**src/rtl/rr_arbiter_4_amisha.sv**
```systemverilog
// 4-requester round-robin arbiter driving a 2-to-4 grant decoder (index + valid).
// Optional hold-timeout rotation is enabled by defining RR_ARB_TIMEOUT_EN.
module rr_arbiter_4_amisha #(
  parameter int MAX_HOLD = 8,
  parameter int CNT_W    = 4
) (
  input  logic       clk_amisha,
  input  logic       rst_n_amisha,
  input  logic [3:0] req_amisha,
  input  logic       arb_en_amisha,
  output logic [1:0] a_amisha,
  output logic       en_amisha,
  output logic       timeout_amisha
);

  typedef enum logic {
    IDLE,
    GRANT
  } state_t;

  state_t     state_q, state_d;
  logic [1:0] a_q, a_d;
  logic       en_q, en_d;
  logic [1:0] last_ptr_q, last_ptr_d;
  logic [3:0] others;
  logic       owner_keeps;
  logic       forced;

  if (MAX_HOLD < 2 || (2 ** CNT_W) <= MAX_HOLD) begin : g_bad_params
    $error("rr_arbiter_4_amisha: need MAX_HOLD >= 2 and 2**CNT_W > MAX_HOLD");
  end

  // First set bit of mask at or after start, wrapping 3 -> 0.
  function automatic logic [1:0] rr_pick(input logic [3:0] mask, input logic [1:0] start);
    logic [1:0] idx;
    rr_pick = start;
    for (int k = 3; k >= 0; k--) begin
      idx = start + 2'(k);
      if (mask[idx]) rr_pick = idx;
    end
  endfunction

  assign others      = req_amisha & ~(4'b0001 << a_q);
  assign owner_keeps = req_amisha[a_q] && arb_en_amisha;

  always_comb begin
    // NOTE: every output of this block gets a default first, so no path can infer a latch.
    state_d    = state_q;
    a_d        = a_q;
    en_d       = en_q;
    last_ptr_d = last_ptr_q;
    unique case (state_q)
      IDLE: begin
        if (arb_en_amisha && (req_amisha != 4'b0000)) begin
          state_d = GRANT;
          a_d     = rr_pick(req_amisha, last_ptr_q + 2'd1);
          en_d    = 1'b1;
        end
      end
      GRANT: begin
        if (!(owner_keeps && !forced)) begin
          last_ptr_d = a_q;
          if (arb_en_amisha && (others != 4'b0000)) begin
            // Handover without a bubble; the old owner is excluded and so ranks last.
            a_d = rr_pick(others, a_q + 2'd1);
          end else begin
            state_d = IDLE;
            en_d    = 1'b0;
          end
        end
      end
      default: begin
        state_d = IDLE;
        en_d    = 1'b0;
      end
    endcase
  end

  // NOTE: sequential state uses non-blocking assignments so every flop samples pre-edge values.
  always_ff @(posedge clk_amisha or negedge rst_n_amisha) begin
    if (!rst_n_amisha) begin
      state_q    <= IDLE;
      a_q        <= 2'd0;
      en_q       <= 1'b0;
      last_ptr_q <= 2'd3;
    end else begin
      state_q    <= state_d;
      a_q        <= a_d;
      en_q       <= en_d;
      last_ptr_q <= last_ptr_d;
    end
  end

`ifdef RR_ARB_TIMEOUT_EN
  logic [CNT_W-1:0] hold_cnt_q;
  logic             hold_at_max;
  logic             timeout_q;

  assign hold_at_max = (hold_cnt_q == CNT_W'(MAX_HOLD - 1));
  assign forced      = (state_q == GRANT) && owner_keeps && hold_at_max && (others != 4'b0000);

  // Counter clears on any cycle the owner does not keep the grant, so a fresh grant starts at 0.
  always_ff @(posedge clk_amisha or negedge rst_n_amisha) begin
    if (!rst_n_amisha) begin
      hold_cnt_q <= '0;
      timeout_q  <= 1'b0;
    end else begin
      timeout_q <= forced;
      if ((state_q == GRANT) && owner_keeps && !forced) begin
        if (!hold_at_max) hold_cnt_q <= hold_cnt_q + 1'b1;
      end else begin
        hold_cnt_q <= '0;
      end
    end
  end

  assign timeout_amisha = timeout_q;
`else
  assign forced         = 1'b0;
  assign timeout_amisha = 1'b0;
`endif

  assign a_amisha  = a_q;
  assign en_amisha = en_q;

endmodule

```
**config.mk**
```make
export PLATFORM = ihp-sg13g2
export DESIGN_NAME = rr_arbiter_4_amisha
export DESIGN_NICKNAME = d
export VERILOG_FILES = /design/src/rtl/rr_arbiter_4_amisha.sv
export SDC_FILE = /design/constraint.sdc
export NUM_CORES = 1
export LEC_CHECK = 0
export ABC_AREA = 1
export BUFFER_PORTS_ARGS = -buffer_cell sg13g2_buf_4
export CAP_MARGIN = 10
export CORE_MARGIN = 24
export CORE_UTILIZATION = 29
export CTS_BUF_LIST = sg13g2_buf_4
export DETAILED_ROUTE_END_ITERATION = 12
export GPL_TIMING_DRIVEN = 0
export SYNTH_ARGS = -nofsm -noshare
export SYNTH_HDL_FRONTEND = slang
export SYNTH_SLANG_ARGS = --single-unit
export TNS_END_PERCENT = 100
```
**constraint.sdc**
```tcl
create_clock -name clk_amisha -period 0.9 [get_ports clk_amisha]
set_input_delay 0.18 -clock clk_amisha [delete_from_list [all_inputs] [get_ports clk_amisha]]
set_output_delay 0.18 -clock clk_amisha [all_outputs]
set_load 0.1 [all_outputs]
```
Yosys cells after proc, flatten, opt, wreduce, memory -nomap -nowiden
Index checks and enable logic that the tools add are counted.

Shift-type cells: 1. Reductions and logical operators: 8. Add/subtract/negate cells: 8. Multiplexer cells: 38. Order comparisons: 9. Equal/unequal tests: 4. Bitwise gates (word level): 4.

Operators by type and width (number): less-than comparator 2 x 3 -> 1 bit, second input constant (9); 2-to-1 mux 2 bit (11); binary-select mux 1 bit (select 2 bit) (9); 2-to-1 mux 1 bit (15); adder 2 x 1 -> 2 bit, second input constant (4); adder 2 bit, second input constant (4); nonzero test 4 bit (2); != test 2 bit, second input constant (3); AND reduction 3 bit (2); bitwise AND 4 bit (1); inverter 4 bit (1); one-hot mux 1 bit (2 select lines) (2); one-hot mux 2 bit (2 select lines) (1); left shift 1 x 2 -> 4 bit, first input constant (1); logical AND 1 bit (3); != test 2 x 1 -> 1 bit, second input constant (1); inverter 1 bit (2); AND reduction 2 bit (1).

Logic and storage cells: 76. Input port bits: 7. Output and inout bits: 4. Bits in registers: 6.

Longest topological paths before layout
Gate-level depths: netlist (run 1).

Word-level depth: 12. Mapped depth: 12.

Worst setup path before layout (run 1)
No wires, ideal clock.

Path kind: register -> register. Start point: reg a_q[0], in the netlist a_amisha[0]. End point: reg a_q[0], in the netlist a_amisha[0]. Buffers on the path: 1. Setup time: 0.123 ns. Arrival time: 1.193 ns. Setup slack: -0.416 ns. Stages on the path, launching flop included: 9. Path through: dfrbpq_1 > buf_8 > xor2_1 > nand2b_1 > nand2_2 > nor2_1 > nor2_1 > nor3_2 > a21oi_1.

Word-level cells in the longest chain between the ends: 12. Elaborated cells on any way between the ends: 30. Classes of those cells: add/sub (4); eq/ne (2); shift (1); mux (17); bitwise (2); reduce/logical (4).

RTL lines: from (decl) (RTL line 22) `logic [1:0] a_q, a_d;`; from (signal assigned) (RTL line 83) `a_q <= 2'd0;`; from (signal assigned) (RTL line 88) `a_q <= a_d;`; parallel branches: the longest is 12 deep, another holds adder 2 x 1 -> 2 bit.

Several ways; the timed one is not identified. The select of a mux whose other input is x is not followed. A chain may end at the register's enable or synchronous reset.

Worst setup path in the final report (run 1)
Start point: reg a_q[0], in the netlist a_amisha[0]. End point: reg a_q[1], in the netlist a_amisha[1].

Same word-level chain as after synthesis.

==> results.sh, run 1 <==
export IMPL_gp_congestion=0.479
export IMPL_tritoncts="built"
export IMPL_skew_ns=0.000693
export IMPL_die_area_sq_mm=0.0128
export IMPL_worstPathArrival_ns=1.12
export IMPL_syn_avg_cell_area_sq_um=10.9
export IMPL_grt_overflow=0
export IMPL_relSlewSlack_pct=93.7
export IMPL_cp_num_buf_inv=3
export IMPL_yosys_area_top_type="dfrbpq_1"
export IMPL_rsz0062_at_grt="yes"
export IMPL_synth_ff_type="dfrbpq_1"
export IMPL_cts_max_level=1
export IMPL_fin_crit_ns=1.08
export IMPL_required_ns=0.94
export IMPL_clkLatencyLatePin_ns=0.16
export IMPL_clk_pin_slew_ns=0.03
export IMPL_cts_hold_buf=0
export IMPL_ys_ff_latch=6
export IMPL_synth_common_cells="32 x nand2_1, 17 x nor2_1, 11 x inv_1, 9 x a21oi_1, 8 x o21ai_1"
export IMPL_fanout_violations=0
export IMPL_antenna_cells=0
export IMPL_finalNetCount=140
export IMPL_ant_nets=0
export IMPL_hold_viol_final=0
export IMPL_core_area_sq_mm=0.00392
export IMPL_violations="setup timing"
export IMPL_firstDrtPassIters=4
export IMPL_clock_sinks=6
export IMPL_max_cap_violations=0
export IMPL_setup_ws_ns=-0.182
export IMPL_yosysWarningCount=1
export IMPL_avgViaCountPerCell=5.39
export IMPL_worst_setup_path_type="reg -> reg"
export IMPL_port_buffers=9
export IMPL_grtUsageTotal_pct=2.95
export IMPL_p_per_area_mw_per_mm2=1570
export IMPL_drc=0
export IMPL_dpl_worst_slack_ns=-0.373
export IMPL_grt_max_degree=9
export IMPL_routed_wirelength_um=2470
export IMPL_synth_cell_types=21
export IMPL_stdcell_count=131
export IMPL_path_max_fanout=8
export IMPL_clockBufferDepth=2
export IMPL_cts_buffers_inserted=3
export IMPL_hold_slack_ns=0.190
export IMPL_status="complete, but fails checks"
export IMPL_drive_gt1_share_pct=31.3
export IMPL_row_count=16
export IMPL_hpwlAfterDp_um=1950
export IMPL_timing_final_crit_share_pct=120
export IMPL_vdd_drop_max_uv=10300
export IMPL_crit_family="buffers and inverters"
export IMPL_cpMaxStageDelayCell="dfrbpq_2"
export IMPL_final_setup_viol_count=5
export IMPL_crit_path_frequent_cell="o21ai_1"
export IMPL_startpoint_type="flop"
export IMPL_route_detailed_wl_per_inst_um=18.8
export IMPL_die_h_um=113
export IMPL_vias=706
export IMPL_slew_violations=0
export IMPL_dp_cells=124
export IMPL_synth_most_common_cell="nand2_1"
export IMPL_start_util_pct=31.5
export IMPL_max_freq_ghz=0.924
export IMPL_power_leakage_nw=156
export IMPL_ios=11
export IMPL_antenna_found_initial=0
export IMPL_die_w_um=113
export IMPL_synth_top_cell_area_share_pct=23.8
export IMPL_yosysSeqAreaShare_pct=23.8
export IMPL_cts_root_buffer="buf_4"
export IMPL_worst_pin_slew_ns=0.157
export IMPL_synth_nets=120
export IMPL_endpoint_kind="flop"
export IMPL_cp_cell_sequence="buf_8 -> buf_16 -> xor2_1 -> buf_1 -> o21ai_1 -> nand3_1 -> nor2_1 -> a21oi_1 -> nand2_1 -> o21ai_1"
export IMPL_area_growth_pct=23.7
export IMPL_regToRegSetupSlack_ns=-0.18
export IMPL_synth_area_leaders="dfrbpq_1 24%, nand2_1 19%, nor2_1 10%"
export IMPL_grt_pass1_vias=746
export IMPL_synth_area_sq_mm=0.00123
export IMPL_drt_iter0_markers=41
export IMPL_nFillCells=269
export IMPL_max_stage_delay_ns=0.19
export IMPL_grt_pass1_wl_um=4260
export IMPL_synth_cells=113
export IMPL_nWellTaps=0
export IMPL_hold_class="in -> reg"
-- routing by layer --
metal | share of wire [%] | up-vias | wire length [um] | track usage (%)
Metal1 | - | 391 | - | -
Metal3 | 38 | 8 | 940 | 4.10
Metal5 | 0 | - | 0 | 0
Metal2 | 61 | 307 | 1500 | 8.19
Metal4 | 1.1 | 0 | 28 | 0
-- sequential cells by signal (all words and copies together), names as in the netlist --
register	cells
a_amisha	2
en_amisha	1
state_q	1
last_ptr_q	2
-- layout make-up --
class / count / area, sq um / area share (%)
inverters: 12 / 72.6 / 4.76
plain buffers: 2 / 30.8 / 2.02
repair buffers: 16 / 252 / 16.5
flip-flops and latches: 6 / 299 / 19.6
clock buffers: 3 / 43.5 / 2.85
multi-input cells: 91 / 820 / 53.7
tie cells: 1 / 7.26 / 0.476
-- layout by cell type (no fill, tap or decap) --
master and instances:
nand2_1 27, nor2_1 15, buf_4 12, nand2_2 11, inv_1 10, a21oi_1 9, o21ai_1 8, nand3_1 6
buf_1 5, nor2_2 4, buf_8 3, dfrbpq_2 3, dfrbpq_1 3, nor2b_2 2, xor2_1 2, nor2b_1 2
nor3_2 2, inv_2 1, xnor2_1 1, inv_4 1, nor3_1 1, nand2b_2 1, tielo 1, buf_16 1
-- power breakdown --
group	switching (mW)	internal (mW)
sequential	0.0870	0.512
clock	0.0624	0.121
combinational	0.939	0.667
-- worst reg2reg max path, stage delays in order (launching register included) --
cell	delay, ns
dfrbpq_2	0.19
buf_8	0.08
buf_16	0.07
xor2_1	0.11
buf_1	0.09
o21ai_1	0.09
nand3_1	0.12
nor2_1	0.08
a21oi_1	0.04
nand2_1	0.04
o21ai_1	0.05
-- metrics by stage --
| step | power [mW] | setup TNS, ns | util [%] | area [sq um] |
|---|---|---|---|---|
| finish | 2.39 | -0.418 | 38.9 | 1530 |
| global route | 2.59 | -0.891 | 38.9 | 1530 |
| CTS | 2.33 | -0.379 | 38.3 | 1500 |
| detailed placement | 2.00 | -0.979 | 35.3 | 1380 |
| global placement | 1.96 | -0.231 | 34.9 | 1370 |
| floorplan | 1.71 | -0.627 | - | 1240 |
-- path summary, 6_finish.rpt --
check / from / to / cells past startpoint
worst max-delay path: a_amisha[0] / a_amisha[1] / 10
worst min-delay path: arb_en_amisha / state_q / 3
worst max register to register: a_amisha[0] / a_amisha[1] / 10
worst min register to register: en_amisha / en_amisha / 2
max in group asynchronous: rst_n_amisha / en_amisha / 1
min in group asynchronous: rst_n_amisha / last_ptr_q[0] / 1
-- cell families (layout without fill, tap and decap cells) --
family	after synthesis	after routing	share of synthesized area (%)
compound gates	17	17	12.5
xor+xnor	3	3	3.53
buf+inv	15	33	11.9
flops	6	6	23.8
other cells	1	1	0.588
simple gates	71	71	47.6
-- repair_timing --
item,CTS,global route
pin swaps,11,4
endpoints found under the setup margin,5,5
gates resized for setup,14,6
setup buffers,5,0
Power figures use the tool's default switching activity.
==> run 2: changes to the inputs <==
--- a/config.mk
+++ b/config.mk
@@ -8,10 +8,10 @@
 export ABC_AREA = 1
 export BUFFER_PORTS_ARGS = -buffer_cell sg13g2_buf_4
 export CAP_MARGIN = 10
-export CORE_MARGIN = 24
-export CORE_UTILIZATION = 29
+export CORE_AREA = 24 24 87 90
 export CTS_BUF_LIST = sg13g2_buf_4
 export DETAILED_ROUTE_END_ITERATION = 12
+export DIE_AREA = 0 0 111 114
 export GPL_TIMING_DRIVEN = 0
 export SYNTH_ARGS = -nofsm -noshare
 export SYNTH_HDL_FRONTEND = slang
==> run 2 against run 1 <==
The flow still finishes with violations (setup timing). Via count up 2.5%. Final cell count increased by 3.8%. Worst setup slack improved by 0.025 ns. Maximum frequency grew 2.3%. Critical endpoint unchanged. Largest cell class unchanged.
==> results.sh, run 2 (same netlist as run 1, synthesis figures left out) <==
export IMPL_status="complete, but fails checks"
export IMPL_violations="setup timing"
export IMPL_layout_commonest_cell="nand2_1"
export IMPL_clockPowerShare_pct=7.5
export IMPL_startpoint_type="flop"
export IMPL_p_per_area_mw_per_mm2=1560
export IMPL_core_area_sq_mm=0.00380
export IMPL_die_h_um=114
export IMPL_endpoint_kind="flop"
export IMPL_nWellTaps=0
export IMPL_seqPwrFrac_pct=25.0
export IMPL_fanout_violations=0
export IMPL_slew_violations=0
export IMPL_worstPathArrival_ns=1.10
export IMPL_route_detailed_wl_per_inst_um=18.6
export IMPL_die_w_um=111
export IMPL_antenna_found_initial=0
export IMPL_routed_wirelength_um=2530
export IMPL_worstReg2RegEnd="a_amisha[1]"
export IMPL_multi_input_area_sq_um=822
export IMPL_clkLatencyLatePin_ns=0.16
export IMPL_skew_ns=0.000875
export IMPL_drt_iter0_markers=66
export IMPL_grt_pass1_vias=738
export IMPL_max_stage_delay_ns=0.19
export IMPL_final_setup_viol_count=5
export IMPL_drc=0
export IMPL_grtUsageTotal_pct=2.93
export IMPL_cp_cell_sequence="buf_8 -> o21ai_1 -> nand2b_1 -> nand2_1 -> nand3_1 -> nor2_1 -> a21oi_1 -> nand2_1 -> o21ai_1"
export IMPL_nFillCells=261
export IMPL_area_growth_pct=26.3
export IMPL_required_ns=0.94
export IMPL_clockBufferDepth=2
export IMPL_max_freq_ghz=0.946
export IMPL_metal3RoutedLength_um=994
export IMPL_startpoint="a_amisha[0]"
export IMPL_switchingPower_mw=1.11
export IMPL_rsz0062_at_grt="yes"
export IMPL_internal_power_mw=1.31
export IMPL_cpMaxStageDelayCell="dfrbpq_2"
export IMPL_pwr_share_comb_pct=67.4
export IMPL_final_cell_mix="26 x nand2_1, 14 x nor2_1, 12 x nand2_2, 12 x buf_4"
export IMPL_final_util_pct=41.0
export IMPL_wl_metal2_um=1510
export IMPL_firstDrtPassIters=3
export IMPL_worst_pin_slew_ns=0.185
export IMPL_vdd_drop_max_uv=16600
export IMPL_finalNetCount=145
export IMPL_cts_buffers_inserted=3
export IMPL_setup_ws_ns=-0.158
export IMPL_start_util_pct=32.4
export IMPL_grt_max_degree=9
export IMPL_avgViaCountPerCell=5.32
export IMPL_route_metal4_wl_um=21
export IMPL_power_total_mw=2.43
export IMPL_die_area_sq_mm=0.0127
export IMPL_fin_crit_ns=1.06
export IMPL_path_max_fanout=8
export IMPL_power_leakage_nw=147
export IMPL_port_buffers=9
export IMPL_vias=724
export IMPL_hold_viol_final=0
export IMPL_reg2reg_depth=9
export IMPL_worst_setup_path_type="reg -> reg"
export IMPL_cts_root_buffer="buf_4"
export IMPL_relSlewSlack_pct=92.6
export IMPL_row_count=16
export IMPL_swShare_pct=45.8
export IMPL_min_delay_start="arb_en_amisha"
export IMPL_grt_overflow=0
export IMPL_grt_pass1_wl_um=4200
export IMPL_regToRegSetupSlack_ns=-0.16
export IMPL_hpwlAfterDp_um=1930
export IMPL_drive_gt1_share_pct=33.1
export IMPL_antenna_cells=0
export IMPL_routed_top_layer="Metal4"
export IMPL_max_cap_violations=0
export IMPL_clock_sinks=6
export IMPL_clk_pin_slew_ns=0.03
export IMPL_gp_congestion=0.467
export IMPL_hold_class="in -> reg"
export IMPL_hold_depth=3
export IMPL_ant_nets=0
export IMPL_final_seq_area_sq_um=301
export IMPL_ios=11
export IMPL_cts_max_level=1
export IMPL_tritoncts="built"
export IMPL_endpoint="a_amisha[1]"
export IMPL_r2r_start="a_amisha[0]"
export IMPL_timing_final_crit_share_pct=118
[run 2: per-layer routing]
layer   up-vias  GRT usage (%)
Metal1      402              -
Metal2      316           7.98
Metal3        6           4.23
Metal4        0              0
Metal5        -              0
[run 2: area by class of cell]
class / instances / share of cell area [%]
multi-input cells: 91 / 52.7
plain buffers: 2 / 1.98
clock buffers: 3 / 2.79
flip-flops and latches: 6 / 19.3
tie cells: 1 / 0.466
inverters: 12 / 5.01
repair buffers: 21 / 17.7
[run 2: per-stage QoR]
step	hold slack (ns)	setup WS [ns]	std cells	setup TNS (ns)	area, sq um
final	0.194	-0.158	136	-0.486	1560
after global routing	0.196	-0.256	136	-0.942	1560
after CTS	0.191	-0.175	133	-0.403	1540
after detailed placement	0.293	-0.406	124	-1.05	1380
after global placement	0.296	-0.124	122	-0.224	1370
after floorplan	0.269	-0.224	113	-0.627	1240
[run 2: repair_timing]
item / in CTS / in global routing
hold buffers: 0 / 0
gates cloned: 0 / 0
setup buffers: 7 / 4
gates resized for setup: 15 / 12
endpoints found under the setup margin: 5 / 5
pin swaps: 11 / 10
[run 2: critical path: cells and delay by family (launching register included)]
family | cells | cell delay [ns]
simple gates | 5 | 0.41
compound gates | 3 | 0.26
flops | 1 | 0.19
buf+inv | 1 | 0.08
[run 2: how the worst min path moves through the flow]
| stage | end | slack, ns |
|---|---|---|
| detailed placement | en_amisha | 0.29 |
| CTS | state_q | 0.19 |
| global placement | en_amisha | 0.30 |
| global route | state_q | 0.20 |
| finish | state_q | 0.19 |
| floorplan | state_q | 0.27 |
[run 2: power by group through the flow]
| stage | sequential [mW] | combinational, mW | clock [mW] |
|---|---|---|---|
| after floorplan | 0.779 | 0.930 | 0 |
| after CTS | 0.604 | 1.61 | 0.186 |
| after global routing | 0.627 | 1.81 | 0.198 |
| final | 0.608 | 1.64 | 0.183 |
| after global placement | 0.603 | 1.36 | 0 |
| after detailed placement | 0.604 | 1.40 | 0 |
==> run 3: changes to the inputs <==
--- a/config.mk
+++ b/config.mk
@@ -8,11 +8,12 @@
 export ABC_AREA = 1
 export BUFFER_PORTS_ARGS = -buffer_cell sg13g2_buf_4
 export CAP_MARGIN = 10
-export CORE_AREA = 24 24 87 90
+export CORE_AREA = 22 22 85 88
 export CTS_BUF_LIST = sg13g2_buf_4
 export DETAILED_ROUTE_END_ITERATION = 12
-export DIE_AREA = 0 0 111 114
+export DIE_AREA = 0 0 107 110
 export GPL_TIMING_DRIVEN = 0
+export MAX_ROUTING_LAYER = Metal4
 export SYNTH_ARGS = -nofsm -noshare
 export SYNTH_HDL_FRONTEND = slang
 export SYNTH_SLANG_ARGS = --single-unit
==> run 3 against run 2 <==
The flow still finishes with violations (setup timing). Non-clock buffer count shrank 2. Final cell count is 1.5% lower. Utilization shrank 2.2 points. Worst setup slack got worse by 0.0067 ns. Maximum frequency is 0.63% lower. Combinational power about the same. Power is 0.19% higher. Die area down 7.0%. Critical path depth is the same. Clock power barely moved. Clock skew grew 0.00071 ns. Register-to-register slack hardly changed. Critical path type unchanged.
==> results.sh, run 3 (same netlist as run 1, synthesis figures left out) <==
export IMPL_status="complete, but fails checks"
export IMPL_violations="setup timing"
export IMPL_area_growth_pct=26.9
export IMPL_ios=11
export IMPL_crit_path_frequent_cell="nor2_1"
export IMPL_drive_gt1_share_pct=29.9
export IMPL_skew_ns=0.00159
export IMPL_final_setup_viol_count=5
export IMPL_nWellTaps=0
export IMPL_port_buffers=9
export IMPL_final_util_pct=38.8
export IMPL_core_area_sq_mm=0.00404
export IMPL_power_leakage_nw=162
export IMPL_final_cell_mix="28 x nand2_1, 15 x nor2_1, 12 x buf_4"
export IMPL_setup_ws_ns=-0.164
export IMPL_row_count=17
export IMPL_holdPathEnd="state_q"
export IMPL_antenna_cells=0
export IMPL_grt_pass1_wl_um=4310
export IMPL_dpl_cell_area_sq_mm=0.00138
export IMPL_antenna_found_initial=0
export IMPL_nFillCells=282
export IMPL_cp_cell_sequence="buf_8 -> buf_16 -> xor2_1 -> nand2b_1 -> nand2_2 -> nor3_2 -> nor2_1 -> nor2_1 -> a21oi_1"
export IMPL_avgViaCountPerCell=5.26
export IMPL_die_h_um=110
export IMPL_finalNetCount=143
export IMPL_clk_pin_slew_ns=0.03
export IMPL_relSlewSlack_pct=93.6
export IMPL_finalSetupTns_ns=-0.460
export IMPL_r2r_start="a_amisha[0]"
export IMPL_hold_slack_ns=0.197
export IMPL_die_w_um=107
export IMPL_route_detailed_wl_per_inst_um=18.4
export IMPL_cts_root_buffer="buf_4"
export IMPL_layout_commonest_cell="nand2_1"
export IMPL_startpoint_type="flop"
export IMPL_worst_setup_path_type="reg -> reg"
export IMPL_cts_buffers_inserted=3
export IMPL_final_area_sq_mm=0.00157
export IMPL_required_ns=0.94
export IMPL_cts_max_level=1
export IMPL_power_total_mw=2.43
export IMPL_fanout_violations=0
export IMPL_clockBufferDepth=2
export IMPL_grtUsageTotal_pct=4.50
export IMPL_cpMaxStageDelayCell="dfrbpq_2"
export IMPL_drt_iter0_markers=53
export IMPL_grt_max_degree=9
export IMPL_hold_viol_final=0
export IMPL_clock_sinks=6
export IMPL_hpwlAfterDp_um=1990
export IMPL_ant_nets=0
export IMPL_vdd_drop_max_uv=7820
export IMPL_worstReg2RegEnd="a_amisha[0]"
export IMPL_start_util_pct=30.5
export IMPL_die_area_sq_mm=0.0118
export IMPL_regToRegSetupSlack_ns=-0.16
export IMPL_reg2reg_depth=9
export IMPL_max_cap_violations=0
export IMPL_p_per_area_mw_per_mm2=1550
export IMPL_hold_depth=3
export IMPL_worstPathArrival_ns=1.10
export IMPL_max_freq_ghz=0.940
export IMPL_drc=0
export IMPL_grt_pass1_vias=736
export IMPL_routed_wirelength_um=2470
export IMPL_endpoint_kind="flop"
export IMPL_clkLatencyLatePin_ns=0.16
export IMPL_rsz0062_at_grt="yes"
export IMPL_fin_crit_ns=1.06
export IMPL_hold_class="in -> reg"
export IMPL_timing_final_crit_share_pct=118
export IMPL_slew_violations=0
export IMPL_tritoncts="built"
export IMPL_path_max_fanout=8
export IMPL_worst_pin_slew_ns=0.160
export IMPL_min_delay_start="arb_en_amisha"
export IMPL_firstDrtPassIters=4
export IMPL_gp_congestion=0.573
export IMPL_vias=705
export IMPL_cp_num_buf_inv=2
export IMPL_max_stage_delay_ns=0.19
export IMPL_crit_family="simple AND/OR/NAND/NOR gates"
export IMPL_grt_overflow=0
run 3: worst reg2reg max path: cells and delay by family, from the launching register on:
kind	cells	stage delay [ns]
simple gates	5	0.45
flops	1	0.19
xor+xnor	1	0.13
compound gates	1	0.04
buf+inv	2	0.15
run 3: power by group:
group | switching [mW] | total (mW) | internal [mW]
registers | 0.0885 | 0.605 | 0.517
logic | 0.934 | 1.64 | 0.711
clock network | 0.0598 | 0.181 | 0.121
run 3: per-stage QoR:
stage	worst slack, ns	instances
final	-0.164	134
after global routing	-0.261	134
after CTS	-0.157	133
after detailed placement	-0.388	124
after global placement	-0.139	122
after floorplan	-0.224	113
run 3: area by class of cell:
type	count	area, sq um	share of cell area (%)
clock buffers	3	43.5	2.78
plain buffers	2	30.8	1.97
flip-flops and latches	6	301	19.2
multi-input cells	91	811	51.8
repair buffers	19	296	18.9
inverters	12	76.2	4.87
tie cells	1	7.26	0.463
run 3: layer usage:
layer / global-route usage [%] / vias up / wire length [um]
Metal1: - / 401 / -
Metal2: 9.07 / 295 / 1480
Metal3: 4.46 / 9 / 919
Metal4: 0 / 0 / 63
Metal5: - / - / 0
run 3: worst max path at each step:
stage / start / to / slack (ns) / cells past startpoint
global route: a_amisha[0] / a_amisha[1] / -0.26 / 11
finish: a_amisha[0] / a_amisha[0] / -0.16 / 9
CTS: a_amisha[0] / a_amisha[0] / -0.16 / 9
global placement: last_ptr_q[0] / a_amisha[0] / -0.14 / 10
floorplan: a_amisha[0] / a_amisha[0] / -0.22 / 8
detailed placement: last_ptr_q[0] / a_amisha[0] / -0.39 / 11
run 3: what timing repair did:
action	CTS	global route
hold buffers	0	0
endpoints found under the setup margin	5	5
resized for setup	16	5
setup buffers	7	1
pin swaps	9	6
